File: src/rtl/sfb_pkg.sv
// Shared definitions for the store forward buffer: meta layout and size codes
// as used by the CPU load/store unit.
package sfb_pkg;

  localparam int unsigned MW_DEF   = 4;
  localparam int unsigned SIGN_BIT = MW_DEF - 1;
  localparam int unsigned SIZE_W   = MW_DEF - 1;

  localparam logic [SIZE_W-1:0] SZ_BYTE = SIZE_W'(0);
  localparam logic [SIZE_W-1:0] SZ_HALF = SIZE_W'(1);
  localparam logic [SIZE_W-1:0] SZ_WORD = SIZE_W'(2);

  // Meta is {sign, size/offset}; sign occupies the MSB.
  typedef struct packed {
    logic              sign;
    logic [SIZE_W-1:0] size;
  } meta_t;

  function automatic logic [MW_DEF-1:0] make_meta(input logic sign,
                                                  input logic [SIZE_W-1:0] size);
    meta_t m;
    m.sign = sign;
    m.size = size;
    return MW_DEF'(m);
  endfunction

endpackage

File: src/rtl/sfb_newest_match.sv
// Priority encoder selecting the newest matching valid entry, with age
// measured from the head pointer towards tail-1.
module sfb_newest_match #(
  parameter int unsigned DEPTH = 8,
  localparam int unsigned PW = $clog2(DEPTH)
) (
  input  logic [DEPTH-1:0] match_vec,
  input  logic [DEPTH-1:0] valid_vec,
  input  logic [PW-1:0]    head,
  output logic             hit,
  output logic [DEPTH-1:0] onehot
);

  logic [PW-1:0] pos;
  logic [PW-1:0] idx;

  // Walk oldest to newest; the last match seen is the newest one.
  always_comb begin
    hit = 1'b0;
    idx = '0;
    pos = '0;
    for (int unsigned a = 0; a < DEPTH; a++) begin
      pos = head + PW'(a);
      if (match_vec[pos] && valid_vec[pos]) begin
        hit = 1'b1;
        idx = pos;
      end
    end
    onehot = hit ? (DEPTH'(1) << idx) : '0;
  end

endmodule

File: src/rtl/store_forward_buffer.sv
// Circular store buffer draining oldest-first to memory, with registered
// newest-match store-to-load forwarding including same-cycle write bypass.
module store_forward_buffer
  import sfb_pkg::*;
#(
  parameter int unsigned AW    = 32,
  parameter int unsigned DW    = 32,
  parameter int unsigned MW    = MW_DEF,
  parameter int unsigned DEPTH = 8,
  localparam int unsigned PW = $clog2(DEPTH),
  localparam int unsigned CW = $clog2(DEPTH) + 1
) (
  input  logic          CLK,
  input  logic          RST,
  input  logic          WR_EN,
  input  logic [AW-1:0] WR_ADDR,
  input  logic [MW-1:0] WR_META,
  input  logic [DW-1:0] WR_DATA,
  output logic          WR_READY,
  input  logic          LK_EN,
  input  logic [AW-1:0] LK_ADDR,
  input  logic [MW-1:0] LK_META,
  output logic          LK_VALID,
  output logic          LK_HIT,
  output logic [DW-1:0] LK_DATA,
  output logic          DR_VALID,
  output logic [AW-1:0] DR_ADDR,
  output logic [MW-1:0] DR_META,
  output logic [DW-1:0] DR_DATA,
  input  logic          DR_READY,
  output logic [CW-1:0] COUNT,
  output logic          FULL,
  output logic          EMPTY
);

  logic [AW-1:0]    addr_q [DEPTH];
  logic [MW-1:0]    meta_q [DEPTH];
  logic [DW-1:0]    data_q [DEPTH];
  logic [DEPTH-1:0] valid_q;
  logic [PW-1:0]    head_q;
  logic [PW-1:0]    tail_q;
  logic [CW-1:0]    count_q;

  logic             wr_fire;
  logic             pop;
  logic [DEPTH-1:0] match_vec;
  logic [DEPTH-1:0] sel_oh;
  logic             mem_hit;
  logic [DW-1:0]    mem_data;
  logic             byp_hit;
  logic             lk_hit_c;
  logic [DW-1:0]    lk_data_c;

  assign COUNT    = count_q;
  assign FULL     = (count_q == CW'(DEPTH));
  assign EMPTY    = (count_q == '0);
  assign WR_READY = !FULL;
  assign DR_VALID = !EMPTY;

  assign wr_fire = WR_EN && !FULL;
  assign pop     = DR_VALID && DR_READY;

  assign DR_ADDR = EMPTY ? '0 : addr_q[head_q];
  assign DR_META = EMPTY ? '0 : meta_q[head_q];
  assign DR_DATA = EMPTY ? '0 : data_q[head_q];

  // Exact {addr, meta} compare against every slot; validity is applied downstream.
  always_comb begin
    match_vec = '0;
    for (int unsigned i = 0; i < DEPTH; i++) begin
      match_vec[i] = (addr_q[i] == LK_ADDR) && (meta_q[i] == LK_META);
    end
  end

  sfb_newest_match #(
    .DEPTH (DEPTH)
  ) u_newest (
    .match_vec (match_vec),
    .valid_vec (valid_q),
    .head      (head_q),
    .hit       (mem_hit),
    .onehot    (sel_oh)
  );

  always_comb begin
    mem_data = '0;
    for (int unsigned i = 0; i < DEPTH; i++) begin
      if (sel_oh[i]) begin
        mem_data = mem_data | data_q[i];
      end
    end
  end

  // An accepted write in the lookup cycle is newer than anything stored.
  assign byp_hit   = wr_fire && (WR_ADDR == LK_ADDR) && (WR_META == LK_META);
  assign lk_hit_c  = byp_hit || mem_hit;
  assign lk_data_c = byp_hit ? WR_DATA : mem_data;

  always_ff @(posedge CLK) begin
    if (wr_fire && !RST) begin
      addr_q[tail_q] <= WR_ADDR;
      meta_q[tail_q] <= WR_META;
      data_q[tail_q] <= WR_DATA;
    end
  end

  always_ff @(posedge CLK) begin
    if (RST) begin
      head_q   <= '0;
      tail_q   <= '0;
      count_q  <= '0;
      valid_q  <= '0;
      LK_VALID <= 1'b0;
      LK_HIT   <= 1'b0;
      LK_DATA  <= '0;
    end else begin
      if (wr_fire) begin
        valid_q[tail_q] <= 1'b1;
        tail_q          <= tail_q + PW'(1);
      end
      // Head and tail only coincide when empty or full, so these never collide.
      if (pop) begin
        valid_q[head_q] <= 1'b0;
        head_q          <= head_q + PW'(1);
      end
      case ({wr_fire, pop})
        2'b10:   count_q <= count_q + CW'(1);
        2'b01:   count_q <= count_q - CW'(1);
        default: count_q <= count_q;
      endcase
      LK_VALID <= LK_EN;
      LK_HIT   <= LK_EN && lk_hit_c;
      LK_DATA  <= (LK_EN && lk_hit_c) ? lk_data_c : '0;
    end
  end

endmodule

File: config.mk
export PLATFORM = ihp-sg13g2
export DESIGN_NAME = store_forward_buffer
export DESIGN_NICKNAME = d
export VERILOG_FILES = /design/src/rtl/sfb_pkg.sv /design/src/rtl/sfb_newest_match.sv /design/src/rtl/store_forward_buffer.sv
export SDC_FILE = /design/constraint.sdc
export NUM_CORES = 1
export LEC_CHECK = 0
export BUFFER_PORTS_ARGS = -buffer_cell sg13g2_buf_4
export CORE_MARGIN = 25
export CORE_UTILIZATION = 40
export CTS_CLUSTER_SIZE = 7
export DETAILED_ROUTE_END_ITERATION = 16
export PLACE_DENSITY = 0.64
export SLEW_MARGIN = 15
export SYNTH_ARGS = -nofsm -noshare
export SYNTH_HDL_FRONTEND = slang
export SYNTH_SLANG_ARGS = --single-unit
File: constraint.sdc
create_clock -name CLK -period 3.85 [get_ports CLK]
set_input_delay 0.385 -clock CLK [delete_from_list [all_inputs] [get_ports CLK]]
set_output_delay 0.385 -clock CLK [all_outputs]
set_load 0.05 [all_outputs]
# ---- Yosys cells after proc, flatten, opt, wreduce, memory -nomap -nowiden
# Memories as Yosys holds them, arrays and structs flattened. A register that Yosys moved wholly into a read port is not among the register bits.
# Index checks and enable logic that the tools add are counted.
# W data, S select, Z words.
dict set report word_totals {
  input_bits 109
  out_inout_bits 110
  register_bits 52
  memories 3
  ramBits 544
}
dict set report classes {
  n_lt_le_gt_ge 11
  eq_ne 21
  shifts 1
  mux 77
  bitwise 11
  n_reduce_logical 31
  addsub 10
}
# memory words word_bits rd rd_ports_with_merged_regs write_ports line_no
set mem_list {}
lappend mem_list {addr_q 8 32 9 1 1 store_forward_buffer.sv:36} ;# logic [AW-1:0] addr_q [DEPTH];
lappend mem_list {data_q 8 32 9 1 1 store_forward_buffer.sv:38} ;# logic [DW-1:0] data_q [DEPTH];
lappend mem_list {meta_q 8 4 9 1 1 store_forward_buffer.sv:37} ;# logic [MW-1:0] meta_q [DEPTH];
# cell n
set ops {}
lappend ops {{$mux W32} 11}
lappend ops {{$eq A32 B32 Y1} 9}
lappend ops {{$or A32 B32 Y32} 7}
lappend ops {{$bmux W1 S3} 16}
lappend ops {{$mux W3} 14}
lappend ops {{$eq A4 B4 Y1} 9}
lappend ops {{$lt A3 B4 Y1 const B} 9}
lappend ops {{$mux W8} 4}
lappend ops {{$mux W1} 28}
lappend ops {{$logic_and A1 B1 Y1} 24}
lappend ops {{$add A3 B3 Y3 const B} 4}
lappend ops {{$and A8 B8 Y8} 1}
lappend ops {{$not A8 Y8} 1}
lappend ops {{$or A8 B8 Y8} 1}
lappend ops {{$pmux W4 S2} 1}
lappend ops {{$shl A1 B3 Y8 const A} 1}
lappend ops {{$add A3 B1 Y3 const B} 2}
lappend ops {{$add A3 B2 Y3 const B} 2}
lappend ops {{$demux W1 S3} 2}
lappend ops {{$ge A3 B1 Y1 const B} 2}
lappend ops {{$add A4 B1 Y4 const B} 1}
lappend ops {{$eq A4 B4 Y1 const B} 1}
lappend ops {{$logic_not A4 Y1} 1}
lappend ops {{$mux W4} 1}
lappend ops {{other kinds (8)} 10}

# ---- Logic depth before layout (Yosys ltp)
# Gate-level depths: netlist of run 1.
dict set report logic_depth {
  depth_word 31
  depth_mapped 21
  mapped_depth_nobuf 13
}

# ---- By module
# From an unflattened synthesis of run 1, not the netlist that was laid out.
dict set report unflattened {
  hier_cells 2737
  hier_area_um2 61377.8
}
# mod n_inst cells_each seq_area_each_um2 area_each_um2
set modules_own_cells {}
lappend modules_own_cells {store_forward_buffer 1 2560 29344.3 59353.3}
lappend modules_own_cells {sfb_newest_match 1 177 0.0 2024.6}

# ---- Least setup slack after synthesis of run 1
# OpenSTA, ideal clock, no wires.
dict set report synth_path {
  path_type {input to register}
  from {input port LK_ADDR[29]}
  to {register LK_DATA[16]}
  path_stages 18
  path_slack_ps 1068
  t_required_ps 3712
  arrival_time_ps 2643
  path_cell_list {buf_4 xor2_1 or4_1 nor4_2 nand3_1 buf_1 a221oi_1 a21oi_1 o21ai_1 a221oi_1 or4_1 buf_4 a221oi_1 buf_4 buf_16 buf_8 mux4_1 a221oi_1}
}
dict set report synth_via {
  elab_chain_cells 31
}
# item line_no
set synth_rtl {}
lappend synth_rtl {{start, declared} store_forward_buffer.sv:21} ;# input logic [AW-1:0] LK_ADDR,
lappend synth_rtl {{$eq A32 B32 Y1} store_forward_buffer.sv:71} ;# match_vec[i] = (addr_q[i] == LK_ADDR) && (meta_q[i] == LK_META);
lappend synth_rtl {{$logic_and A1 B1 Y1} store_forward_buffer.sv:71}
lappend synth_rtl {{$bmux W1 S3} sfb_newest_match.sv:24} ;# if (match_vec[pos] && valid_vec[pos]) begin
lappend synth_rtl {{$mux W1 (not written as such)} sfb_newest_match.sv:24}
lappend synth_rtl {{$logic_and A1 B1 Y1} sfb_newest_match.sv:24}
lappend synth_rtl {{$mux W3 (8 in series)} sfb_newest_match.sv:24}
lappend synth_rtl {{$shl A1 B3 Y8} sfb_newest_match.sv:29} ;# onehot = hit ? (DEPTH'(1) << idx) : '0;
lappend synth_rtl {{$mux W8} sfb_newest_match.sv:29}
lappend synth_rtl {{[8 not listed]} n/a}
lappend synth_rtl {{$mux W32} store_forward_buffer.sv:88} ;# if (sel_oh[i]) begin
lappend synth_rtl {{$or A32 B32 Y32} store_forward_buffer.sv:89} ;# mem_data = mem_data | data_q[i];
lappend synth_rtl {{$mux W32} store_forward_buffer.sv:88}
lappend synth_rtl {{$or A32 B32 Y32} store_forward_buffer.sv:89}
lappend synth_rtl {{$mux W32} store_forward_buffer.sv:88}
lappend synth_rtl {{$or A32 B32 Y32} store_forward_buffer.sv:89}
lappend synth_rtl {{$mux W32} store_forward_buffer.sv:88}
lappend synth_rtl {{$mux W32} store_forward_buffer.sv:97} ;# assign lk_data_c = byp_hit ? WR_DATA : mem_data;
lappend synth_rtl {{end signal, assigned} store_forward_buffer.sv:133} ;# LK_DATA <= (LK_EN && lk_hit_c) ? lk_data_c : '0;
lappend synth_rtl {{end, declared} store_forward_buffer.sv:25} ;# output logic [DW-1:0] LK_DATA,
# Several ways; a longest one is shown, not always the timed one. The select of a mux whose other input is x is not followed.
# A chain may end at the register's enable or synchronous reset.

# ---- Worst setup path in the final report of run 1
dict set report layout_path {
  from {input port LK_ADDR[27]}
  to {register LK_DATA[14]}
}
# Same word-level chain as after synthesis.

==> impl_metrics.toml, run 1 <==
[run_status]
violations = "max-fanout violations"
status = "finished, violations left"

[logic_synthesis]
syn-cell-area_mm2 = 0.0651
synth.top_cells.by_count = "dfrbpq_1 (599), mux2_1 (507), buf_1 (283), xnor2_1 (258), nand2_1 (157)"
synth-seq-cells = 599
synth_top_flop_cell = "dfrbpq_1"
syn_avg_cell_area_um2 = 20.3
netlist_instances = 3210
synth-seq-area-share = 0.451
synthTopCellsByArea = "dfrbpq_1 (45%), mux2_1 (14%), mux4_1 (8.9%)"
ys_warn_count = 1
yosys.area.top_type = "dfrbpq_1"
yosysTopAreaCellShare = 0.451
synth_cell_type_count = 40
yosysMostFrequentCell = "dfrbpq_1"

[setup_path]
arrival_ns = 3.97
reg2reg_depth = 15
r2r_slack_ns = 0.17
worstSetupPathType = "in2reg"
startpoint = "LK_ADDR[27]"
cp-start-kind = "input pin"
critPathCaptureType = "flop"
rr_startpoint = "addr_q[3][27]"
r2r_end = "LK_DATA[14]"
critPathMaxFanout = 8
cp.required_ns = 4.07

[min_path]
hold_depth = 2
worst_hold_path_type = "in2reg"
min_to = "tail_q[2]"
min_from = "RST"

[final_layout]
fin_util = 0.478
num-fill-cells = 9079
design_area_mm2 = 0.0771
seqCellArea_mm2 = 0.0293
area_growth_pct = 18.4
layout-drive-gt1-share = 0.0980
num-nets-final = 4273
multiInputGateArea_mm2 = 0.0315
antennaDiodeCount = 0
layoutNonFillerInstCount = 4173

[global_routing]
grt_pass1_wl_um = 246000
grt_pass1_vias = 28600
grt_max_degree = 17
overflow = 0
antenna_found_initial = 0
grt_usage = 0.109

[floorplanning]
rows = 106
start_util = 0.403
die_area_mm2 = 0.206
die_h_um = 453
boundaryPins = 219
die_x_um = 453
fp.coreArea_mm2 = 0.161
tapCellCount = 0

[timing]
grt_setup_unrepaired = "false"
hold_viol = 0
worst_pin_slew_ns = 0.715
drv_fanout = 1
fin_skew_ns = 0.0202
setup-violations-final = 0
slew-limit-headroom = 0.715
layout_min_cycle_time_ns = 3.75
tns_ns = 0
period_share = 0.975
finalHoldWorstSlack_ns = 0.193
drv_slew = 0
layout_setup_ws_ns = 0.0969
max_clock_freq_mhz = 266

[clock_network]
cts_hold_buf = 0
cts_num_sinks = 599
htreeDepth = 4
postCtsSetupBuffers = 0
cts_buffer_depth = 3
clk_pin_slew_ns = 0.02
cts-resized-gates = 0
tritoncts.num_buffers = 103
cts_tree = "done"
clock_latency_ns = 0.36
cts-root-buf = "buf_16"

[drt]
vias = 27800
drt_iter0_markers = 2244
wire_per_inst_um = 41.9
finalWirelength_um = 175000
final_antenna_net_count = 0
vias_per_cell = 6.67
dr_wl_metal3_um = 83100
drt_pass1_iterations = 5
wl_metal4_um = 9420
wirelength_metal2_um = 81200
drc = 0

[power]
cellPowerDensity_mw_per_mm2 = 272
p_leak_nw = 5760
power_mw = 20.9
vdd_drop_max_mv = 7.36

[run]
maxCapViolations = 0

[place]
dpl.hpwl_um = 142000
globalplace.congestion = 0.631
portBuffers = 218
placedCellCount = 4059
place_ws_ns = -0.0570
placed_cell_area_mm2 = 0.0719
-- logic make-up after synthesis --
kind of cell    Yosys count  synth area share
simple gates            790             0.115
mux                     659             0.230
flops                   599             0.451
buf+inv                 431            0.0645
compound gates          388            0.0628
xor+xnor                342            0.0763
other cells               1          0.000112
-- power by group --
part / total, mW / switching, mW / internal [mW]
sequential: 10.4 / 0.623 / 9.74
combinational: 4.21 / 2.17 / 2.05
clock: 6.37 / 2.09 / 4.27
-- cell usage in the layout, fill, tap and decap left out, drive strengths merged --
cell type  instances
mux4             152
or3                7
nor3              33
nand4            128
nor2b             94
and4              23
xor2              84
mux2             507
and3              14
a21oi            111
nand2b            11
nand3             50
a22oi             39
dfrbpq           599
inv               65
and2              37
tiehi            599
nand3b            19
o21ai            140
nor2             128
a21o              22
or4                9
a221oi            76
buf              731
nand2            158
nor4              67
xnor2            258
or2               12
-- worst max-delay path: stages --
cell	delay (ns)
buf_4	0.10
buf_1	0.12
xor2_1	0.23
nor4_1	0.53
nand4_1	0.38
nor4_1	0.46
o21ai_1	0.16
nand4_1	0.12
or2_1	0.09
a221oi_1	0.04
or4_1	0.23
a221oi_1	0.19
buf_8	0.14
buf_1	0.18
buf_1	0.24
mux4_1	0.28
a221oi_1	0.12
-- state kept, by name (all words and copies together), names as in the netlist, named ones only --
signal and flops:
addr_q 256, data_q 256, LK_DATA 32, meta_q 32, valid_q 8, COUNT 4
head_q 3, tail_q 3, LK_HIT 1, LK_VALID 1
-- layer usage --
metal | vias to the layer above | track usage | part of all wire
Metal2 | 13100 | 0.243 | 0.46
Metal4 | 102 | 0.00592 | 0.054
Metal1 | 13500 | - | -
Metal5 | - | 0.000579 | 0.0061
Metal3 | 1117 | 0.189 | 0.48
-- how the worst max path moves through the flow --
stage | end | slack, ns
2_1_floorplan | LK_DATA[16] | 1.07
5_1_grt | LK_DATA[14] | 0.17
4_1_cts | LK_DATA[14] | 0.41
3_3_place_gp | LK_DATA[8] | -0.04
6_report | LK_DATA[14] | 0.1
3_5_place_dp | LK_DATA[14] | -0.06
-- area by class of cell --
| cell class | count | share of cell area |
|---|---|---|
| Inverter | 65 | 0.00475 |
| Timing Repair Buffer | 617 | 0.0823 |
| Multi-Input combinational cell | 2179 | 0.409 |
| Sequential cell | 599 | 0.381 |
| Tie cell | 599 | 0.0564 |
| Clock buffer | 114 | 0.0668 |
(Power assumes the default switching activity.)
==> run 2: changes to the inputs <==
Settings changed: PLACE_DENSITY 0.64 to unset.
==> impl_metrics.toml, run 2 (synthesis results as in run 1) <==
[run_status]
status = "finished, violations left"
violations = "max-fanout violations"

[setup_path]
crit_path_top_delay_cell = "a221oi_1"
cpMostUsedCell = "a221oi_1"
worstSetupPathType = "reg2reg"
crit_chain = "xor2_1 > nor4_1 > nand4_1 > nor4_1 > o21ai_1 > nand4_1 > or2_1 > a221oi_1 > or4_1 > a221oi_1 > buf_2 > buf_1 > and3_1 > a221oi_1 > a221oi_1"
arrival_ns = 3.91
critPathMaxFanout = 8
path_buf_inv = 2
cp_top_family = "simple AND/OR/NAND/NOR gates"
slowest_delay_ns = 0.44
cp.required_ns = 4.03
cp-start-kind = "flop"
critPathCaptureType = "flop"

[power]
cellPowerDensity_mw_per_mm2 = 272
vdd_drop_max_mv = 8.99
p_leak_nw = 5770
power_mw = 20.9

[floorplanning]
tapCellCount = 0
rows = 106
die_x_um = 453
boundaryPins = 219
die_h_um = 453
die_area_mm2 = 0.206
start_util = 0.403
fp.coreArea_mm2 = 0.161

[place]
placed_cell_area_mm2 = 0.0719
portBuffers = 218
placedCellCount = 4052
globalplace.congestion = 0.625
dpl.hpwl_um = 141000

[drt]
wire_per_inst_um = 41.8
drt_iter0_markers = 2049
wirelength_metal2_um = 81700
vias = 27700
drc = 0
dr_wl_metal3_um = 81500
finalWirelength_um = 174000
final_antenna_net_count = 0
drt_pass1_iterations = 5
wl_metal4_um = 9130
vias_per_cell = 6.64
top_layer = "Metal5"

[global_routing]
grt_pass1_wl_um = 246000
overflow = 0
grt_pass1_vias = 28600
grt_max_degree = 17
grt_usage = 0.108
antenna_found_initial = 0

[timing]
setup-violations-final = 0
period_share = 0.968
drv_slew = 0
fin_skew_ns = 0.0150
worst_pin_slew_ns = 0.929
drv_fanout = 1
hold_viol = 0
grt_setup_unrepaired = "false"
max_clock_freq_mhz = 268
slew-limit-headroom = 0.629
layout_min_cycle_time_ns = 3.73

[final_layout]
fin_util = 0.477
layout_common_cells = "dfrbpq_1 (599), tiehi (599), mux2_1 (507)"
antennaDiodeCount = 0
multiInputGateArea_mm2 = 0.0315
layout-drive-gt1-share = 0.0991
design_area_mm2 = 0.0770
area_growth_pct = 18.4
layoutNonFillerInstCount = 4166
largestRegisters = "addr_q x256, data_q x256"
num-nets-final = 4266
seqCellArea_mm2 = 0.0293
num-fill-cells = 9047

[min_path]
worst_hold_path_type = "in2reg"

[run]
maxCapViolations = 0

[clock_network]
cts_hold_buf = 0
cts-resized-gates = 0
tritoncts.num_buffers = 103
cts_num_sinks = 599
cts_buffer_depth = 3
cts-root-buf = "buf_16"
htreeDepth = 4
postCtsSetupBuffers = 0
clk_pin_slew_ns = 0.03
cts_tree = "done"
clock_latency_ns = 0.36
==> run 2: changes by cell type in the layout (fill, tap and decap cells not counted), sizes merged <==
cell,change
buf,-7
==> run 2: power by group <==
part           total (mW)  switching [mW]  internal, mW
logic                4.22            2.17          2.05
clock network        6.37            2.09          4.27
registers            10.3           0.608          9.74
total                20.9            4.87          16.1
==> run 2: path summary, 6_finish.rpt <==
check / from / endpoint / slack [ns] / cells after the start
worst min register to register: data_q[6][18] / data_q[6][18] / 0.29 / 2
worst max register to register: addr_q[6][28] / LK_DATA[2] / 0.12 / 15
worst max-delay path: addr_q[6][28] / LK_DATA[2] / 0.12 / 15
worst min-delay path: RST / tail_q[1] / 0.21 / 2
==> run 2: final cells by class <==
type                            instances  area share
Multi-Input combinational cell       2179       0.409
Clock buffer                          114      0.0668
Sequential cell                       599       0.381
Inverter                               65     0.00476
Timing Repair Buffer                  610      0.0818
Tie cell                              599      0.0564
==> run 2: worst register-to-register path: stages, from the launching register on <==
cell,delay [ns]
dfrbpq_1,0.21
xor2_1,0.23
nor4_1,0.40
nand4_1,0.25
nor4_1,0.39
o21ai_1,0.23
nand4_1,0.14
or2_1,0.10
a221oi_1,0.04
or4_1,0.28
a221oi_1,0.44
buf_2,0.25
buf_1,0.23
and3_1,0.17
a221oi_1,0.04
a221oi_1,0.18
==> run 2: per-stage QoR <==
stage / setup slack (ns) / hold slack (ns) / TNS [ns]
5_1_grt: 0.0880 / 0.142 / 0
6_report: 0.124 / 0.212 / 0
3_5_place_dp: -0.0849 / 0.290 / -0.713
4_1_cts: 0.296 / 0.150 / 0
2_1_floorplan: 1.07 / 0.270 / 0
3_3_place_gp: -0.0406 / 0.283 / -0.132
==> run 2: layer usage <==
layer   up-vias  global-route usage
Metal1    13500                   -
Metal2    13000               0.244
Metal3     1086               0.185
Metal4      100             0.00637
Metal5        -             0.00291
==> run 3: changes to the inputs <==
Settings changed: SYNTH_HIERARCHICAL set to 1.
==> impl_metrics.toml, run 3 <==
[timing]
layout_min_cycle_time_ns = 3.72
hold_viol = 0
max_clock_freq_mhz = 269
drv_slew = 0
setup-violations-final = 0
grt_setup_unrepaired = "false"
slew-limit-headroom = 0.676
fin_skew_ns = 0.0152
drv_fanout = 1
worst_pin_slew_ns = 0.813
period_share = 0.966
tns_ns = 0

[power]
p_comb_frac = 0.179
power_mw = 20.4
power_switching_mw = 4.60
vdd_drop_max_mv = 4.48
p_sw_frac = 0.225
internal_power_mw = 15.8
seqPwrFrac = 0.511
clockPowerShare = 0.310
cellPowerDensity_mw_per_mm2 = 277
p_leak_nw = 5420

[global_routing]
grt_pass1_wl_um = 216000
grt_pass1_vias = 25200
antenna_found_initial = 0
grt_max_degree = 17
overflow = 0
grt_usage = 0.0995

[run_status]
violations = "max-fanout violations"
status = "finished, violations left"

[floorplanning]
tapCellCount = 0
die_h_um = 442
rows = 103
fp.coreArea_mm2 = 0.152
start_util = 0.403
die_x_um = 442
boundaryPins = 219
die_area_mm2 = 0.195

[place]
placed_cell_area_mm2 = 0.0687
globalplace.congestion = 0.559
dpl.hpwl_um = 122000
portBuffers = 218

[drt]
drt_pass1_iterations = 5
wirelength_metal2_um = 75300
final_antenna_net_count = 0
vias_per_cell = 6.40
drt_iter0_markers = 1631
drc = 0
wire_per_inst_um = 40.7
vias = 24100
finalWirelength_um = 153000
dr_wl_metal3_um = 72100
wl_metal4_um = 5940

[logic_synthesis]
synth_xor_area_frac = 0.0788
synth_cell_type_count = 40
netlist_instances = 2737
synthTopCellsByArea = "dfrbpq_1 (48%), mux2_1 (17%), mux4_1 (8.8%)"
synth_compound_area_frac = 0.0443
syn-cell-area_mm2 = 0.0614
synth-seq-area-share = 0.478
syn_avg_cell_area_um2 = 22.4
synth_comb_area_leader = "multiplexers"
yosys.area.top_type = "dfrbpq_1"
yosysTopAreaCellShare = 0.478
synth_top_flop_cell = "dfrbpq_1"
yosysMostFrequentCell = "dfrbpq_1"
synth.area.mux_share = 0.261
yosys.area_share.simple = 0.0770
synth.top_cells.by_count = "dfrbpq_1 (599), mux2_1 (581), xor2_1 (226), mux4_1 (142), a22oi_1 (136)"
ys_warn_count = 4
synth-seq-cells = 599

[final_layout]
area_growth_pct = 20.4
multiInputGateArea_mm2 = 0.0283
largestRegisters = "addr_q x256, data_q x256"
layout_common_cells = "dfrbpq_1 (599), tiehi (599), mux2_1 (581)"
num-fill-cells = 8424
num-nets-final = 3866
design_area_mm2 = 0.0739
seqCellArea_mm2 = 0.0293
layout-drive-gt1-share = 0.110
antennaDiodeCount = 0

[clock_network]
clock_latency_ns = 0.35
cts-root-buf = "buf_16"
clk_pin_slew_ns = 0.02
cts_num_sinks = 599
cts_hold_buf = 0
cts_buffer_depth = 3
cts_tree = "done"
htreeDepth = 4
postCtsSetupBuffers = 0
cts-resized-gates = 0
tritoncts.num_buffers = 103

[run]
maxCapViolations = 0

[min_path]
worst_hold_path_type = "in2reg"

[setup_path]
arrival_ns = 3.94
cp-start-kind = "input pin"
worstSetupPathType = "in2reg"
cp.required_ns = 4.07
critPathMaxFanout = 8
critPathCaptureType = "flop"
-- run 3: cell types whose count changed after synthesis, sizes merged, moves of 53 or more --
cell / before / now
xor2: 84 / 226
nor2: 128 / 29
xnor2: 258 / 107
a22oi: 39 / 136
o21ai: 140 / 28
mux2: 507 / 583
buf: 366 / 297
nand4: 128 / 75
nand2b: 11 / 77
nand2: 158 / 95
a221oi: 76 / 11
-- run 3: kinds of logic (layout without fill, tap and decap cells) --
logic type                count (synthesis)  in the layout
xor gates and xnor gates                333            333
DFF                                     599            599
AOI/OAI and AO/OA                       264            264
buffers and inverters                   314            746
muxes                                   725            725
and+or+nand+nor                         501            501
other                                     1            599
-- run 3: worst paths after layout --
kind	start	to	slack, ns	cells after the start
worst max-delay path	LK_ADDR[29]	LK_DATA[10]	0.13	22
worst min-delay path	LK_EN	LK_HIT	0.22	3
worst max register to register	addr_q[3][2]	LK_DATA[10]	0.23	20
worst min register to register	valid_q[6]	valid_q[6]	0.32	2
-- run 3: metrics by stage --
stage / hold WS [ns] / utilization / setup slack [ns] / instances
floorplan: 0.278 / - / 0.905 / 3335
global placement: 0.314 / 0.451 / -0.170 / 3652
detailed placement: 0.317 / 0.451 / -0.124 / 3652
CTS: 0.146 / 0.485 / 0.293 / 3767
global route: 0.146 / 0.485 / 0.0186 / 3767
finish: 0.215 / 0.485 / 0.132 / 3767
-- run 3: power by group through the flow --
stage / clock [mW] / sequential (mW) / combinational (mW)
2_1_floorplan: 0 / 10.2 / 2.56
3_3_place_gp: 0 / 10.5 / 3.63
3_5_place_dp: 0 / 10.5 / 3.64
4_1_cts: 6.33 / 10.4 / 3.66
5_1_grt: 6.58 / 10.5 / 3.90
6_report: 6.33 / 10.4 / 3.66
-- run 3: cell type report --
class                      count  share of cell area
tie                          599              0.0588
timing repair buffer         614              0.0903
multi-input combinational   1823               0.383
clock buffer                 113              0.0694
clock inverter                 2            0.000172
inverter                      17             0.00133
sequential                   599               0.397
-- run 3: critical path, stage by stage --
cell and delay [ns]:
buf_4 0.09, buf_1 0.18, xor2_1 0.20, nor4_1 0.32, nand3_1 0.22, nor4_1 0.35, buf_1 0.18, and2_1 0.20
mux4_1 0.25, mux2_2 0.14, buf_1 0.08, nand3_1 0.08, nand2_1 0.05, nor3_1 0.05, nor3_1 0.26, nor3_1 0.14
buf_2 0.13, buf_2 0.11, a22oi_1 0.09, nand4_1 0.20, nor2b_1 0.12, mux2_1 0.11
-- run 3: metal layers --
layer   share of wire  GRT usage  vias to the layer above
Metal1              -          -                    12000
Metal2           0.49      0.231                    11400
Metal3           0.47      0.169                      690
Metal4          0.039    0.00348                       25
Metal5        0.00073          0                        -
